**config.mk**
```make
export PLATFORM = ihp-sg13g2
export DESIGN_NAME = ps2_frame_rx
export DESIGN_NICKNAME = d
export VERILOG_FILES = /design/src/rtl/ps2_frame_rx.sv
export SDC_FILE = /design/constraint.sdc
export NUM_CORES = 1
export LEC_CHECK = 0
export ABC_AREA = 1
export BUFFER_PORTS_ARGS = -buffer_cell sg13g2_buf_2
export CORE_MARGIN = 24
export CORE_UTILIZATION = 30
export DETAILED_ROUTE_END_ITERATION = 16
export HOLD_SLACK_MARGIN = 0.05
export SYNTH_ARGS = -nofsm -noshare
export SYNTH_HDL_FRONTEND = slang
export SYNTH_SLANG_ARGS = --single-unit
```
**constraint.sdc**
```tcl
create_clock -name clk -period 3.7 [get_ports clk]
set_input_delay 0.74 -clock clk [delete_from_list [all_inputs] [get_ports clk]]
set_output_delay 0.74 -clock clk [all_outputs]
set_load 0.01 [all_outputs]
```
**src/rtl/ps2_frame_rx.sv**
```systemverilog
`default_nettype none
// ============================================================================
//  Module      : ps2_frame_rx
//  Description : PS/2 device-to-host frame receiver. Synchronises and
//                glitch-filters the raw PS/2 clock and data pins and
//                deserialises 11-bit frames into bytes. It emits one-cycle
//                byte and error strobes. It never drives the PS/2 lines.
//  Revision    : 1.0 - initial release
// ============================================================================
module ps2_frame_rx #(
    parameter int FILTER_LEN     = 8,
    parameter int TIMEOUT_CYCLES = 50000
) (
    input  logic       clk,
    input  logic       rst,
    input  logic       ps2_clk_in,
    input  logic       ps2_data_in,
    output logic [7:0] rx_byte,
    output logic       rx_valid,
    output logic       rx_err_parity,
    output logic       rx_err_stop,
    output logic       rx_err_timeout,
    output logic       rx_busy
);

    localparam int c_fcnt_w = $clog2(FILTER_LEN + 1);
    localparam int c_tcnt_w = $clog2(TIMEOUT_CYCLES + 1);

    localparam logic [c_fcnt_w-1:0] c_fcnt_last = c_fcnt_w'(FILTER_LEN - 1);
    localparam logic [c_tcnt_w-1:0] c_tcnt_last = c_tcnt_w'(TIMEOUT_CYCLES - 1);

    typedef enum logic [1:0] {
        ST_IDLE   = 2'd0,
        ST_DATA   = 2'd1,
        ST_PARITY = 2'd2,
        ST_STOP   = 2'd3
    } state_t;

    // Synchroniser flops; idle PS/2 lines are high, so they reset to 1.
    logic                clk_meta_q, clk_meta_d;
    logic                clk_sync_q, clk_sync_d;
    logic                data_meta_q, data_meta_d;
    logic                data_sync_q, data_sync_d;

    // Clock glitch filter and registered edge detection.
    logic                filt_clk_q, filt_clk_d;
    logic                filt_prev_q, filt_prev_d;
    logic [c_fcnt_w-1:0] fcnt_q, fcnt_d;
    logic                fall;

    // Frame state.
    state_t              state_q, state_d;
    logic [2:0]          bit_cnt_q, bit_cnt_d;
    logic [7:0]          shreg_q, shreg_d;
    logic                par_ok_q, par_ok_d;
    logic [c_tcnt_w-1:0] tcnt_q, tcnt_d;

    // Registered outputs.
    logic [7:0]          rx_byte_q, rx_byte_d;
    logic                rx_valid_q, rx_valid_d;
    logic                err_par_q, err_par_d;
    logic                err_stop_q, err_stop_d;
    logic                err_to_q, err_to_d;
    logic                busy_q, busy_d;

    // Two-flop synchronisers, then filter the clock: the filtered value only
    // follows the synced pin after FILTER_LEN consecutive differing samples.
    always_comb begin
        clk_meta_d  = ps2_clk_in;
        clk_sync_d  = clk_meta_q;
        data_meta_d = ps2_data_in;
        data_sync_d = data_meta_q;

        filt_clk_d  = filt_clk_q;
        fcnt_d      = '0;
        if (clk_sync_q != filt_clk_q) begin
            if (fcnt_q == c_fcnt_last) begin
                filt_clk_d = clk_sync_q;
            end else begin
                fcnt_d = fcnt_q + 1'b1;
            end
        end
        filt_prev_d = filt_clk_q;
    end

    assign fall = filt_prev_q & ~filt_clk_q;

    // Frame FSM: advances on filtered clock falls; an inactivity timeout
    // aborts a partial frame. A fall in the same cycle takes priority.
    always_comb begin
        state_d    = state_q;
        bit_cnt_d  = bit_cnt_q;
        shreg_d    = shreg_q;
        par_ok_d   = par_ok_q;
        tcnt_d     = tcnt_q;
        rx_byte_d  = rx_byte_q;
        rx_valid_d = 1'b0;
        err_par_d  = 1'b0;
        err_stop_d = 1'b0;
        err_to_d   = 1'b0;

        if ((state_q == ST_IDLE) || fall) begin
            tcnt_d = '0;
        end else if (tcnt_q != '1) begin
            tcnt_d = tcnt_q + 1'b1;
        end

        if (fall) begin
            case (state_q)
                ST_IDLE: begin
                    // A fall with data high is a spurious edge; ignore it.
                    if (!data_sync_q) begin
                        state_d   = ST_DATA;
                        bit_cnt_d = 3'd0;
                    end
                end
                ST_DATA: begin
                    shreg_d   = {data_sync_q, shreg_q[7:1]};
                    bit_cnt_d = bit_cnt_q + 3'd1;
                    if (bit_cnt_q == 3'd7) begin
                        state_d = ST_PARITY;
                    end
                end
                ST_PARITY: begin
                    par_ok_d = (^shreg_q) ^ data_sync_q;
                    state_d  = ST_STOP;
                end
                ST_STOP: begin
                    state_d = ST_IDLE;
                    if (par_ok_q && data_sync_q) begin
                        rx_valid_d = 1'b1;
                        rx_byte_d  = shreg_q;
                    end
                    err_par_d  = ~par_ok_q;
                    err_stop_d = ~data_sync_q;
                end
                default: begin
                    state_d = ST_IDLE;
                end
            endcase
        end else if ((state_q != ST_IDLE) && (tcnt_q == c_tcnt_last)) begin
            state_d  = ST_IDLE;
            err_to_d = 1'b1;
        end

        busy_d = (state_d != ST_IDLE);
    end

    // State register for all flops; an asynchronous reset discards any
    // partial frame.
    always_ff @(posedge clk or posedge rst) begin
        if (rst) begin
            clk_meta_q  <= 1'b1;
            clk_sync_q  <= 1'b1;
            data_meta_q <= 1'b1;
            data_sync_q <= 1'b1;
            filt_clk_q  <= 1'b1;
            filt_prev_q <= 1'b1;
            fcnt_q      <= '0;
            state_q     <= ST_IDLE;
            bit_cnt_q   <= 3'd0;
            shreg_q     <= 8'd0;
            par_ok_q    <= 1'b0;
            tcnt_q      <= '0;
            rx_byte_q   <= 8'd0;
            rx_valid_q  <= 1'b0;
            err_par_q   <= 1'b0;
            err_stop_q  <= 1'b0;
            err_to_q    <= 1'b0;
            busy_q      <= 1'b0;
        end else begin
            clk_meta_q  <= clk_meta_d;
            clk_sync_q  <= clk_sync_d;
            data_meta_q <= data_meta_d;
            data_sync_q <= data_sync_d;
            filt_clk_q  <= filt_clk_d;
            filt_prev_q <= filt_prev_d;
            fcnt_q      <= fcnt_d;
            state_q     <= state_d;
            bit_cnt_q   <= bit_cnt_d;
            shreg_q     <= shreg_d;
            par_ok_q    <= par_ok_d;
            tcnt_q      <= tcnt_d;
            rx_byte_q   <= rx_byte_d;
            rx_valid_q  <= rx_valid_d;
            err_par_q   <= err_par_d;
            err_stop_q  <= err_stop_d;
            err_to_q    <= err_to_d;
            busy_q      <= busy_d;
        end
    end

    assign rx_byte        = rx_byte_q;
    assign rx_valid       = rx_valid_q;
    assign rx_err_parity  = err_par_q;
    assign rx_err_stop    = err_stop_q;
    assign rx_err_timeout = err_to_q;
    assign rx_busy        = busy_q;

endmodule
`default_nettype wire

```
After elaboration in Yosys (flattened, before gate mapping). Cells that the tools add are included.

Flip-flop bits (word level): 53. Input bits: 4. Output and inout bits: 13. Word-level logic and storage cells: 69.

Add/subtract/negate cells: 3. Equality and inequality tests: 9. Multiplexer cells: 20. Bitwise logic cells: 5. Reduce and logical (&&, ||, !) cells: 14.

Operators by type and width (count): 16-bit 2-to-1 mux (2); 16-bit by 1-bit adder with 16-bit output, second input constant (1); 16-bit == test, second input constant (1); 16-bit inequality test, second input constant (1); 1-bit 2-to-1 mux (9); 2-bit 2-to-1 mux (4); 4-bit 2-to-1 mux (2); 2-bit case mux with 4 select lines (1); 2-bit nonzero test (4); 8-bit XOR reduction (1); 3-bit case mux with 2 select lines (1); 2-bit AND reduction (3); 3-bit AND reduction (2); 4-bit by 1-bit adder with 4-bit output, second input constant (1); 2-bit == test, second input constant (2); 4-bit by 3-bit == test with 1-bit output, second input constant (1); 3-bit by 1-bit adder with 3-bit output, second input constant (1); 3-bit == test, second input constant (1); 3-bit 2-to-1 mux (1); 1-bit NOT (3); 2-bit by 1-bit == test with 1-bit output, second input constant (1); 1-bit logical AND (2); 2-bit logical NOT (1); 2-bit inequality test, second input constant (1); other kinds (4) (4).

Longest topological paths before layout. Gate-level depths: netlist (run 1).

Depth after elaboration: 5. Depth in mapped cells: 10. Gate-level depth less buffers: 10.

Worst setup path after synthesis (run 1). Ideal clock, no wire load.

Path type: register -> register. Start: reg tcnt_q[0]. End: reg tcnt_q[1]. Library setup time: 0.118 ns. Arrival time: 1.282 ns. Required time: 3.582 ns. Path slack: 2.300 ns. Stages on the path, launching flop included: 10. Path buffers: 1. Clock period less this slack: 1.400 ns. Cells stage by stage: dfrbpq_1 > nand2_2 > nor3_2 > nand4_1 > nor3_2 > nand3_1 > nor3_1 > nand3_1 > buf_4 > nand2_1.

Cells in the longest elaborated chain, start to end: 3. Elaborated cells on any way between the ends: 5. Classes of those cells: 1 x add/sub; 1 x eq/ne; 2 x mux; 1 x reduce/logical.

Ends and longest elaborated chain: start, declared (RTL line 56) `logic [c_tcnt_w-1:0] tcnt_q, tcnt_d;`; start signal, assigned (RTL line 183) `tcnt_q <= tcnt_d;`; 16-bit by 1-bit adder with 16-bit output (RTL line 105) `tcnt_d = tcnt_q + 1'b1;`; 16-bit 2-to-1 mux (RTL line 104) `end else if (tcnt_q != '1) begin`; 16-bit 2-to-1 mux (RTL line 102) `if ((state_q == ST_IDLE) || fall) begin`.

Several ways; a longest one is shown, not always the timed one. The select of a mux whose other input is x is not followed. A chain may end at the register's enable or synchronous reset.

Worst setup path after layout (run 1).
Start: reg tcnt_q[0]. End: reg tcnt_q[3].

The elaborated chain is that of the path after synthesis.

==> summary.md, run 1 <==
| Metric | Value |
|---|---|
| Run status | `finished, final reports clean` |
| Share of cells above drive strength 1 | `between 10% and 20%` |
| Ant diodes | `0` |
| Worst-path maximum fanout | `7` |
| Yosys reg bits | `53` |
| Worst min path class | `reg -> reg` |
| Crit path DAT | `a little under 2 ns` |
| Post-route ant nets | `0` |
| Max frequency | `approximately 530 MHz` |
| Max-fanout violation count | `0` |
| Placed inst area | `between 4000 and 5000 um^2` |
| Final Max Slew Viols | `0` |
| Dpl hpwl | `between 4000 and 5000 um` |
| Drt pass-1 iters | `4` |
| Max Cap Viol | `0` |
| Synth top area share | `a little over 60%` |
| Avg Inst Size Synth | `17.2 um^2` |
| Area growth from synthesis to layout | `7.99%` |
| Worst-path clk slew | `0.05 ns` |
| CTS Hold Bufs | `0` |
| Well Taps | `0` |
| Final Util | `34.2%` |
| Flop-to-flop setup slack | `approximately 1.8 ns` |
| Vias in the first global route | `approximately 1700` |
| Root buf cell | `buf_4` |
| Setup TNS | `0 ns` |
| Slew of the pin with the lowest slew margin | `slightly above 0.3 ns` |
| Finished Cell Area | `~4600 um^2` |
| CP Capture Type | `flop` |
| Metal3 WL | `about 2400 um` |
| Total CTS buffers | `9` |
| Area contributors post-synth | `dfrbpq_1 61%, nand2_1 8.1%, xnor2_1 5.8%, inv_1 4.6%, nor2_1 3.7%` |
| Post-synth net total | `253` |
| Ys Warns | `1` |
| Unrepaired setup endpoints after global routing | `false` |
| Clock latency at the later pin of the worst-skew pair | `0.23 ns` |
| Post-layout minimum cycle time | `1.88 ns` |
| Rows | `30` |
| PortBufs | `16` |
| R2R cell count | `9` |
| Starting Density | `roughly a third` |
| WP data required | `between 3 and 4 ns` |
| Remaining DRCs | `0` |
| DR iter-0 viols | `between 50 and 60` |
| Die Area | `roughly 28000 um^2` |
| Post-synth cell types | `21` |
| Die width | `between 150 and 200 um` |
| Metal4 WL | `between 100 and 150 um` |
| Clock Path Buffers | `2` |
| Post-DR vias/cell | `5.63` |
| Wire length on Metal2 | `between 3000 and 4000 um` |
| Drt wl/cell | `19.7 um` |
| Fin nets | `between 200 and 300` |
| Setup bufs post-CTS | `0` |
| Worst rel slew slack | `between 80% and 90%` |
| CTS H-tree depth | `3` |
| I/O pin count | `17` |
| CTS tree | `built` |
| Setup Skew | `a little under 0.006 ns` |
| GRT Total Usage | `2.91%` |
| Final hold vios | `0` |
| First-pass GRT wire length | `between 9000 and 10000 um` |
| Worst vdd ir | `between 0.002 and 0.0025 V` |
| Core area | `between 10000 and 15000 um^2` |
| Vias after detailed routing | `1605` |
| Area leader, netlist | `dfrbpq_1` |
| Register area share after synthesis | `between 60% and 70%` |
| Crit Path Category | `reg -> reg` |
| WL final | `approximately 5600 um` |
| GPL Wtd Cong | `0.464` |
| Grt total ovfl | `0` |
| Final worst-path cycle share | `between 50% and 60%` |
| Startpoint type of the worst setup path | `flop` |
| Num Clock Sinks | `53` |
| Largest net degree at the start of global routing | `9` |
| Die H | `approximately 170 um` |
| Initial antenna violation count | `0` |
| Top-count cell post-synth | `dfrbpq_1` |
| Final setup vio count | `0` |
| Cells after Synth | `roughly 250` |
| CTS resizes | `0` |
| Hold path cells | `0` |
| LEAKAGE | `around 0.58 uW` |
| PwrDens | `270 nW/um^2` |
| Synth Flop Type | `dfrbpq_1` |
| Post-Syn Area | `~4300 um^2` |
| Top cells by count, synth | `53 x dfrbpq_1, 48 x nand2_1, 36 x inv_1` |
## routing by layer
layer	vias to the layer above	GRT usage [%]	share of wire [%]
Metal5	-	0	0
Metal4	0	0	2.6
Metal1	900	-	-
Metal3	28	4.45	42
Metal2	677	7.54	55
## cell type report
class,count,area (um^2)
clock buffer,9,131
clock inverter,3,16.3
fill,876,8920
inverter,36,196
multi-input combinational,154,1450
sequential,53,2600
timing repair buffer,30,247
## layout by cell type (no fill, tap or decap), drive strengths merged
master / n
a21oi: 17
and3: 1
buf: 39
dfrbpq: 53
inv: 39
mux2: 2
nand2: 49
nand2b: 1
nand3: 7
nand4: 4
nor2: 23
nor2b: 3
nor3: 11
nor4: 5
o21ai: 9
xnor2: 17
xor2: 5
## power by group
group,internal (uW),switching (uW)
Sequential,866,27.7
Clock,92.0,114
Combinational,57.4,91.6
Total,1020,233
## critical path: stages (launching register included)
cell and delay, ns:
dfrbpq_1 0.21, nand2_2 0.09, nor3_2 0.19, nand4_1 0.33, nor3_2 0.18, nand3_1 0.15, nor3_1 0.12, nand3_1 0.24
buf_1 0.20, nand2_1 0.06
## state kept, by name, summed over array words and instances, names as in the netlist, 2 cells and up
| register | cells |
|---|---|
| tcnt_q | 16 |
| rx_byte | 8 |
| bit_cnt_q | 3 |
| shreg_q | 8 |
| state_q | 2 |
| fcnt_q | 4 |
## stage by stage
step / std cells / setup WS [ns] / hold WS, ns / power (uW)
2_1_floorplan: 249 / 1.82 / 0.184 / 1020
3_3_place_gp: 273 / 1.91 / 0.186 / 1050
3_5_place_dp: 273 / 1.84 / 0.187 / 1060
4_1_cts: 285 / 1.81 / 0.201 / 1260
5_1_grt: 285 / 1.58 / 0.212 / 1310
6_report: 285 / 1.82 / 0.199 / 1250
## worst paths after layout
check / from / to
min in group asynchronous: rst / rx_byte[3]
worst max-delay path: tcnt_q[0] / tcnt_q[3]
worst min-delay path: data_meta_q / data_sync_q
max in group asynchronous: rst / tcnt_q[10]
worst max register to register: tcnt_q[0] / tcnt_q[3]
worst min register to register: data_meta_q / data_sync_q
## kinds of logic (layout without fill, tap and decap cells)
group	after synthesis	after routing	synth area share, %
compound gates	26	26	5.50
xor+xnor	22	22	7.45
buf+inv	42	78	5.75
flops	53	53	60.5
mux	2	2	0.846
simple gates	104	104	19.9
Note: power is estimated with default switching activity, not from simulation.
==> run 2, diff against run 1 <==
--- a/config.mk
+++ b/config.mk
@@ -5,7 +5,7 @@
 export SDC_FILE = /design/constraint.sdc
 export NUM_CORES = 1
 export LEC_CHECK = 0
-export ABC_AREA = 1
+export ABC_AREA = 0
 export BUFFER_PORTS_ARGS = -buffer_cell sg13g2_buf_2
 export CORE_MARGIN = 24
 export CORE_UTILIZATION = 30
==> constraint.sdc (replaced) <==
create_clock -name clk -period 1.8 [get_ports clk]
set_input_delay 0.36 -clock clk [delete_from_list [all_inputs] [get_ports clk]]
set_output_delay 0.36 -clock clk [all_outputs]
set_load 0.01 [all_outputs]
==> run 2 against run 1 <==
Via count fell by 7.0%. Clock power rose by 110%. Cell area fell by 0.55%. Fmax rose by 44%. Wire length rose by 1.6%. Largest cell class unchanged. Final cell count fell by 14%. Worst setup slack got worse by 1.3 ns. Die area fell by 0.48%. Synthesized cell count fell by 15%.
==> summary.md, run 2 <==
| Metric | Value |
|---|---|
| Run status | `finished, final reports clean` |
| Area leader, netlist | `dfrbpq_1` |
| Startpoint type of the worst setup path | `flop` |
| Hold path cells | `0 (unchanged)` |
| CTS H-tree depth | `3 (unchanged)` |
| Max-fanout violation count | `0 (unchanged)` |
| Final hold vios | `0 (unchanged)` |
| Routing usage on Metal3 | `4.88% (+0.43 points)` |
| Drt pass-1 iters | `4 (unchanged)` |
| Grt total ovfl | `0 (unchanged)` |
| Final worst-path cycle share | `72.9% (+22 points)` |
| Reg2reg start | `tcnt_q[2]` |
| Remaining DRCs | `0 (unchanged)` |
| Post-synth net total | `215 (-15%)` |
| Vias in the first global route | `1641 (-2.1%)` |
| Die Area | `27900 um^2 (-0.48%)` |
| Die width | `167 um (-0.24%)` |
| Crit Path Category | `reg -> reg` |
| GR peak layer | `Metal2` |
| Die H | `167 um (-0.24%)` |
| CTS tree | `built` |
| Drt wl/cell | `23.1 um (+18%)` |
| Non-filler cells in the finished layout | `246 (-14%)` |
| Total CTS buffers | `9 (unchanged)` |
| CTS Hold Bufs | `0 (unchanged)` |
| Commonest cells after routing, fill and taps aside | `53 x dfrbpq_1, 23 x nor2_1, 17 x inv_1, 17 x mux2_1, 16 x buf_2` |
| NetSw | `491 uW (+110%)` |
| Ant diodes | `0 (unchanged)` |
| Post-synth cell types | `29 (+38%)` |
| Yosys reg bits | `53 (unchanged)` |
| Crit path DAT | `1.42 ns (-0.57 ns)` |
| CP bufs+invs | `0 (-1)` |
| Setup TNS | `0 ns (unchanged)` |
| Final setup vio count | `0 (unchanged)` |
| Largest Register | `tcnt_q` |
| Largest net degree at the start of global routing | `9 (unchanged)` |
| Dpl hpwl | `4280 um (-0.85%)` |
| Worst-path maximum fanout | `7 (unchanged)` |
| Sw frac | `18.9% (+0.22 points)` |
| Ys Warns | `1 (unchanged)` |
| GPL Wtd Cong | `0.462 (-0.41%)` |
| Clock Path Buffers | `2 (unchanged)` |
| Synth top area share | `60.9% (+0.41 points)` |
| Worst vdd ir | `0.00251 V (+22%)` |
| Sequential power share | `71.1% (-0.4 points)` |
| Worst-path cell chain | `nand4_1, nor3_2, nand4_1, nor2_1, nor3_2` |
| Final Max Slew Viols | `0 (unchanged)` |
| R2R cell count | `5 (-4)` |
| First-pass GRT wire length | `9690 um (+3.1%)` |
| Comb pwr share | `12.5% (+0.6 points)` |
| CP Capture Type | `flop` |
| Share of cells above drive strength 1 | `13.0% (+2.8 points)` |
| WL final | `5690 um (+1.6%)` |
| Rows | `30 (unchanged)` |
| Post-DR vias/cell | `6.07 (+7.8%)` |
| Global routing usage on Metal4 | `0% (unchanged)` |
| Starting Density | `31.6% (-0.087 points)` |
| LEAKAGE | `0.575 uW (about the same)` |
| PwrDens | `564 nW/um^2 (+110%)` |
| Max incr delay on CP | `0.38 ns (+0.05 ns)` |
| Fill cell count | `857 (-2.2%)` |
| Internal | `2110 uW (+110%)` |
| Num Clock Sinks | `53 (unchanged)` |
| Worst-path clk slew | `0.05 ns (about the same)` |
| Clock latency at the later pin of the worst-skew pair | `0.23 ns (about the same)` |
| Top cells by count, synth | `53 x dfrbpq_1, 23 x nor2_1, 17 x mux2_1` |
| Clk network pwr share | `16.4% (about the same)` |
| Register area share after synthesis | `60.9% (+0.41 points)` |
| Flop-to-flop setup slack | `0.49 ns (-1.33 ns)` |
| HP Start | `clk_meta_q` |
| Worst rel slew slack | `83.7% (-4.1 points)` |
| GRT Total Usage | `2.97% (+0.056 points)` |
| Root buf cell | `buf_4` |
| Cells after Synth | `211 (-15%)` |
| Crit Reg-Reg Endpoint | `tcnt_q[14]` |
| WP data required | `1.91 ns (-1.90 ns)` |
| CTS resizes | `0 (unchanged)` |
| Cell family with most CP delay | `simple AND/OR/NAND/NOR gates` |
| Max Cap Viol | `0 (unchanged)` |
| Crit path max-delay cell type | `nand4_1` |
| Area growth from synthesis to layout | `8.13%` |
| Metal2 Usage GRT | `7.24% (-0.30 points)` |
| Most common cell after layout, fill and taps aside | `dfrbpq_1` |
| Post-layout minimum cycle time | `1.31 ns (-0.572 ns)` |
| Max reg flops | `16 (unchanged)` |
| Slew of the pin with the lowest slew margin | `0.410 ns (+0.103 ns)` |
| Vias after detailed routing | `1493 (-7.0%)` |
| Initial antenna violation count | `0 (unchanged)` |
| Worst min path class | `reg -> reg` |
| Min-Delay Endpoint | `clk_sync_q` |
| Avg Inst Size Synth | `20.2 um^2 (+17%)` |
| Core area | `13500 um^2 (-0.40%)` |
| Top-count cell post-synth | `dfrbpq_1` |
| Synth Flop Type | `dfrbpq_1` |
| DP Cell Count | `234 (-14%)` |
| Post-Syn Area | `4260 um^2 (-0.68%)` |
| Unrepaired setup endpoints after global routing | `false` |
| Setup Skew | `0.00606 ns (+0.000244 ns)` |
| I/O pin count | `17 (unchanged)` |
| Max frequency | `762 MHz (+44%)` |
| DR iter-0 viols | `123 (+120%)` |
| Setup bufs post-CTS | `0 (unchanged)` |
| Well Taps | `0 (unchanged)` |
| Area contributors post-synth | `dfrbpq_1 61%, mux2_1 7.2%, nor2_1 3.9%, xnor2_1 3.7%, a21oi_1 2.1%` |
| PortBufs | `16 (unchanged)` |
| Fin nets | `249 (-14%)` |
| Final Util | `34.1% (-0.050 points)` |
| Post-route ant nets | `0 (unchanged)` |
run 2: worst max-delay path by stage:
stage                          start            to  slack (ns)  depth (start not counted)
after floorplan                  rst  bit_cnt_q[0]        0.30                          1
final                      tcnt_q[2]    tcnt_q[14]        0.49                          5
after global placement    filt_clk_q    rx_byte[4]        0.55                          5
after global routing       tcnt_q[2]     tcnt_q[1]        0.36                          5
after CTS                  tcnt_q[2]    tcnt_q[14]        0.47                          5
after detailed placement   tcnt_q[2]    tcnt_q[14]        0.50                          5
run 2: worst register-to-register path, delay by kind of cell, from the launching register on:
| kind | cells | stage delay, ns |
|---|---|---|
| AND/OR/NAND/NOR | 5 | 0.97 |
| flip-flops | 1 | 0.22 |
run 2: power by group through the flow:
| stage | combinational, uW | clock, uW | sequential, uW |
|---|---|---|---|
| 2_1_floorplan | 267 | 0 | 1850 |
| 3_3_place_gp | 325 | 0 | 1870 |
| 3_5_place_dp | 328 | 0 | 1870 |
| 4_1_cts | 331 | 444 | 1850 |
| 5_1_grt | 372 | 491 | 1860 |
| 6_report | 326 | 426 | 1850 |
run 2: kinds of logic (layout without fill, tap and decap cells):
group	Yosys count	after routing	synth area share, %
XOR/XNOR	15	15	5.11
AO/OA/AOI/OAI	23	23	5.07
buffers and inverters	20	55	3.11
multiplexers	17	17	7.24
flip-flops	53	53	60.9
AND/OR/NAND/NOR	83	83	18.5
run 2: per-stage QoR:
stage	total power (uW)	instance area (um^2)	setup WS, ns	hold WS [ns]
2_1_floorplan	2120	4260	0.304	0.184
3_3_place_gp	2190	4460	0.548	0.185
3_5_place_dp	2200	4460	0.497	0.185
4_1_cts	2620	4610	0.474	0.198
5_1_grt	2720	4610	0.356	0.207
6_report	2600	4610	0.488	0.198
run 2: routing by layer:
metal | part of all wire (%) | routed length [um]
Metal2 | 55 | 3150
Metal3 | 44 | 2510
Metal4 | 0.63 | 36
Metal5 | 0 | 0
run 2: cell type report:
class / instances / area (um^2) / share of cell area [%]
Clock buffer: 9 / 131 / 2.84
Clock inverter: 3 / 16.3 / 0.354
Inverter: 14 / 76.2 / 1.65
Multi-Input combinational cell: 138 / 1530 / 33.2
Sequential cell: 53 / 2600 / 56.4
Timing Repair Buffer: 29 / 256 / 5.55
==> run 3, diff against run 2 <==
==> constraint.sdc (replaced) <==
create_clock -name clk -period 1.2 [get_ports clk]
set_input_delay 0.24 -clock clk [delete_from_list [all_inputs] [get_ports clk]]
set_output_delay 0.24 -clock clk [all_outputs]
set_load 0.01 [all_outputs]
==> run 3 against run 2 <==
First-iteration DRC count shrank 50%. Flip-flop and latch count is the same. Die area is the same. Power grew 52%. Fmax grew 19%. Worst hold slack lost 0.094 ns. Final cell count grew 7.3%. Wire length grew 1.7%. Global-route usage is essentially flat. Critical path type unchanged. Largest cell class unchanged. Largest power group unchanged.
==> summary.md, run 3 (same netlist as run 2, synthesis figures left out) <==
| Metric | Value |
|---|---|
| Post-layout minimum cycle time | `1.10 ns (-0.213 ns)` |
| Global routing usage on Metal4 | `0% (unchanged)` |
| Largest net degree at the start of global routing | `9 (unchanged)` |
| WHS | `0.103 ns (-0.0943 ns)` |
| First-pass GRT wire length | `9650 um (-0.44%)` |
| Core area | `13500 um^2 (unchanged)` |
| Starting Density | `31.6% (unchanged)` |
| Drt pass-1 iters | `4 (unchanged)` |
| PwrDens | `826 nW/um^2 (+47%)` |
| Run status | `finished, final reports clean` |
| Max frequency | `909 MHz (+19%)` |
| Vias after detailed routing | `1618 (+8.4%)` |
| CP Capture Type | `flop` |
| Slew of the pin with the lowest slew margin | `0.252 ns (-0.158 ns)` |
| Final setup vio count | `0 (unchanged)` |
| Num Clock Sinks | `53 (unchanged)` |
| CP most frequent cell | `nor3_2` |
| Largest Register | `tcnt_q` |
| Cell family with most CP delay | `simple AND/OR/NAND/NOR gates` |
| Initial antenna violation count | `0 (unchanged)` |
| Worst-path cell chain | `nand4_1, buf_1, nor3_2, nand3_1, nor2b_1, nor3_2` |
| GRT Total Usage | `2.98% (+0.017 points)` |
| Commonest cells after routing, fill and taps aside | `53 x dfrbpq_1, 24 x buf_1, 23 x nor2_1` |
| Fin nets | `267 (+7.2%)` |
| Die width | `167 um (unchanged)` |
| Unrepaired setup endpoints after global routing | `false` |
| Vias in the first global route | `1706 (+4.0%)` |
| DR iter-0 viols | `61 (-50%)` |
| WP data required | `1.32 ns (-0.59 ns)` |
| Rows | `30 (unchanged)` |
| Max reg flops | `16 (unchanged)` |
| Clock Path Buffers | `2 (unchanged)` |
| Final worst-path cycle share | `91.6% (+19 points)` |
| Total CTS buffers | `9 (unchanged)` |
| Crit path max-delay cell type | `dfrbpq_1` |
| Crit Path Category | `reg -> reg` |
| Die H | `167 um (unchanged)` |
| Worst-path maximum fanout | `5 (-2)` |
| CTS H-tree depth | `3 (unchanged)` |
| Setup Skew | `0.00409 ns (-0.00198 ns)` |
| CTS Hold Bufs | `0 (unchanged)` |
| GR peak layer | `Metal2` |
| Ant diodes | `0 (unchanged)` |
| Crit path DAT | `1.22 ns (-0.20 ns)` |
| Well Taps | `0 (unchanged)` |
| Final hold vios | `0 (unchanged)` |
| CTS tree | `built` |
| Worst min path class | `in -> reg` |
| Max Cap Viol | `0 (unchanged)` |
| Clock latency at the later pin of the worst-skew pair | `0.24 ns (about the same)` |
| Max incr delay on CP | `0.23 ns (-0.15 ns)` |
| GPL Wtd Cong | `0.472 (+2.1%)` |
| Worst vdd ir | `0.00604 V (+140%)` |
| Remaining DRCs | `0 (unchanged)` |
| Metal2 Usage GRT | `7.16% (-0.079 points)` |
| Post-route ant nets | `0 (unchanged)` |
| Area growth from synthesis to layout | `11.9%` |
| Die Area | `27900 um^2 (unchanged)` |
| LEAKAGE | `0.567 uW (-1.4%)` |
| Most common cell after layout, fill and taps aside | `dfrbpq_1` |
| CP bufs+invs | `1 (+1)` |
| Setup TNS | `0 ns (unchanged)` |
| Drt wl/cell | `21.9 um (-5.2%)` |
| WL final | `5790 um (+1.7%)` |
| Max-fanout violation count | `0 (unchanged)` |
| Post-DR vias/cell | `6.13 (+0.98%)` |
| Startpoint type of the worst setup path | `flop` |
| Root buf cell | `buf_4` |
| Dpl hpwl | `4430 um (+3.6%)` |
| Routing usage on Metal3 | `5.00% (+0.12 points)` |
| Final Max Slew Viols | `0 (unchanged)` |
| PortBufs | `16 (unchanged)` |
| Worst rel slew slack | `90.0% (+6.3 points)` |
| Grt total ovfl | `0 (unchanged)` |
| Worst-path clk slew | `0.05 ns (about the same)` |
| Share of cells above drive strength 1 | `15.2% (+2.1 points)` |
| I/O pin count | `17 (unchanged)` |
run 3: metrics by stage:
step	setup WS (ns)	util, %	instances	instance area, um^2	total power (uW)
floorplan	0.173	-	211	4260	3170
global placement	0.113	34.0	250	4590	3320
detailed placement	0.0772	34.0	250	4590	3330
CTS	0.0578	35.1	262	4740	3960
global route	0.00300	35.3	264	4770	4120
finish	0.100	35.3	264	4770	3940
run 3: cell type report:
type / count / area, um^2
fillers: 850 / 8730
flip-flops and latches: 53 / 2600
multi-input cells: 138 / 1540
clock inverters: 3 / 16.3
clock buffers: 9 / 131
repair buffers: 47 / 403
inverters: 14 / 78.0
run 3: where the power goes:
part | switching (uW) | internal [uW]
registers | 108 | 2660
logic | 285 | 239
clock network | 365 | 284
total | 757 | 3180
run 3: path summary, 6_finish.rpt:
kind | slack (ns) | start | cells past startpoint | to
min in group asynchronous | 0.29 | rst | 2 | fcnt_q[2]
min | 0.10 | ps2_clk_in | 2 | clk_meta_q
max reg2reg | 0.10 | tcnt_q[7] | 6 | tcnt_q[14]
min reg2reg | 0.20 | clk_meta_q | 0 | clk_sync_q
max | 0.10 | tcnt_q[7] | 6 | tcnt_q[14]
max in group asynchronous | 0.61 | rst | 4 | tcnt_q[11]
run 3: repair_timing:
action,CTS,global route
setup buffers,0,2
gates resized for setup,0,1
setup endpoints to repair,0,5
run 3: layer usage:
| layer | part of all wire, % | wire length (um) | vias up |
|---|---|---|---|
| Metal1 | - | - | 872 |
| Metal2 | 51 | 2980 | 724 |
| Metal3 | 47 | 2700 | 22 |
| Metal4 | 2.0 | 115 | 0 |
| Metal5 | 0 | 0 | - |
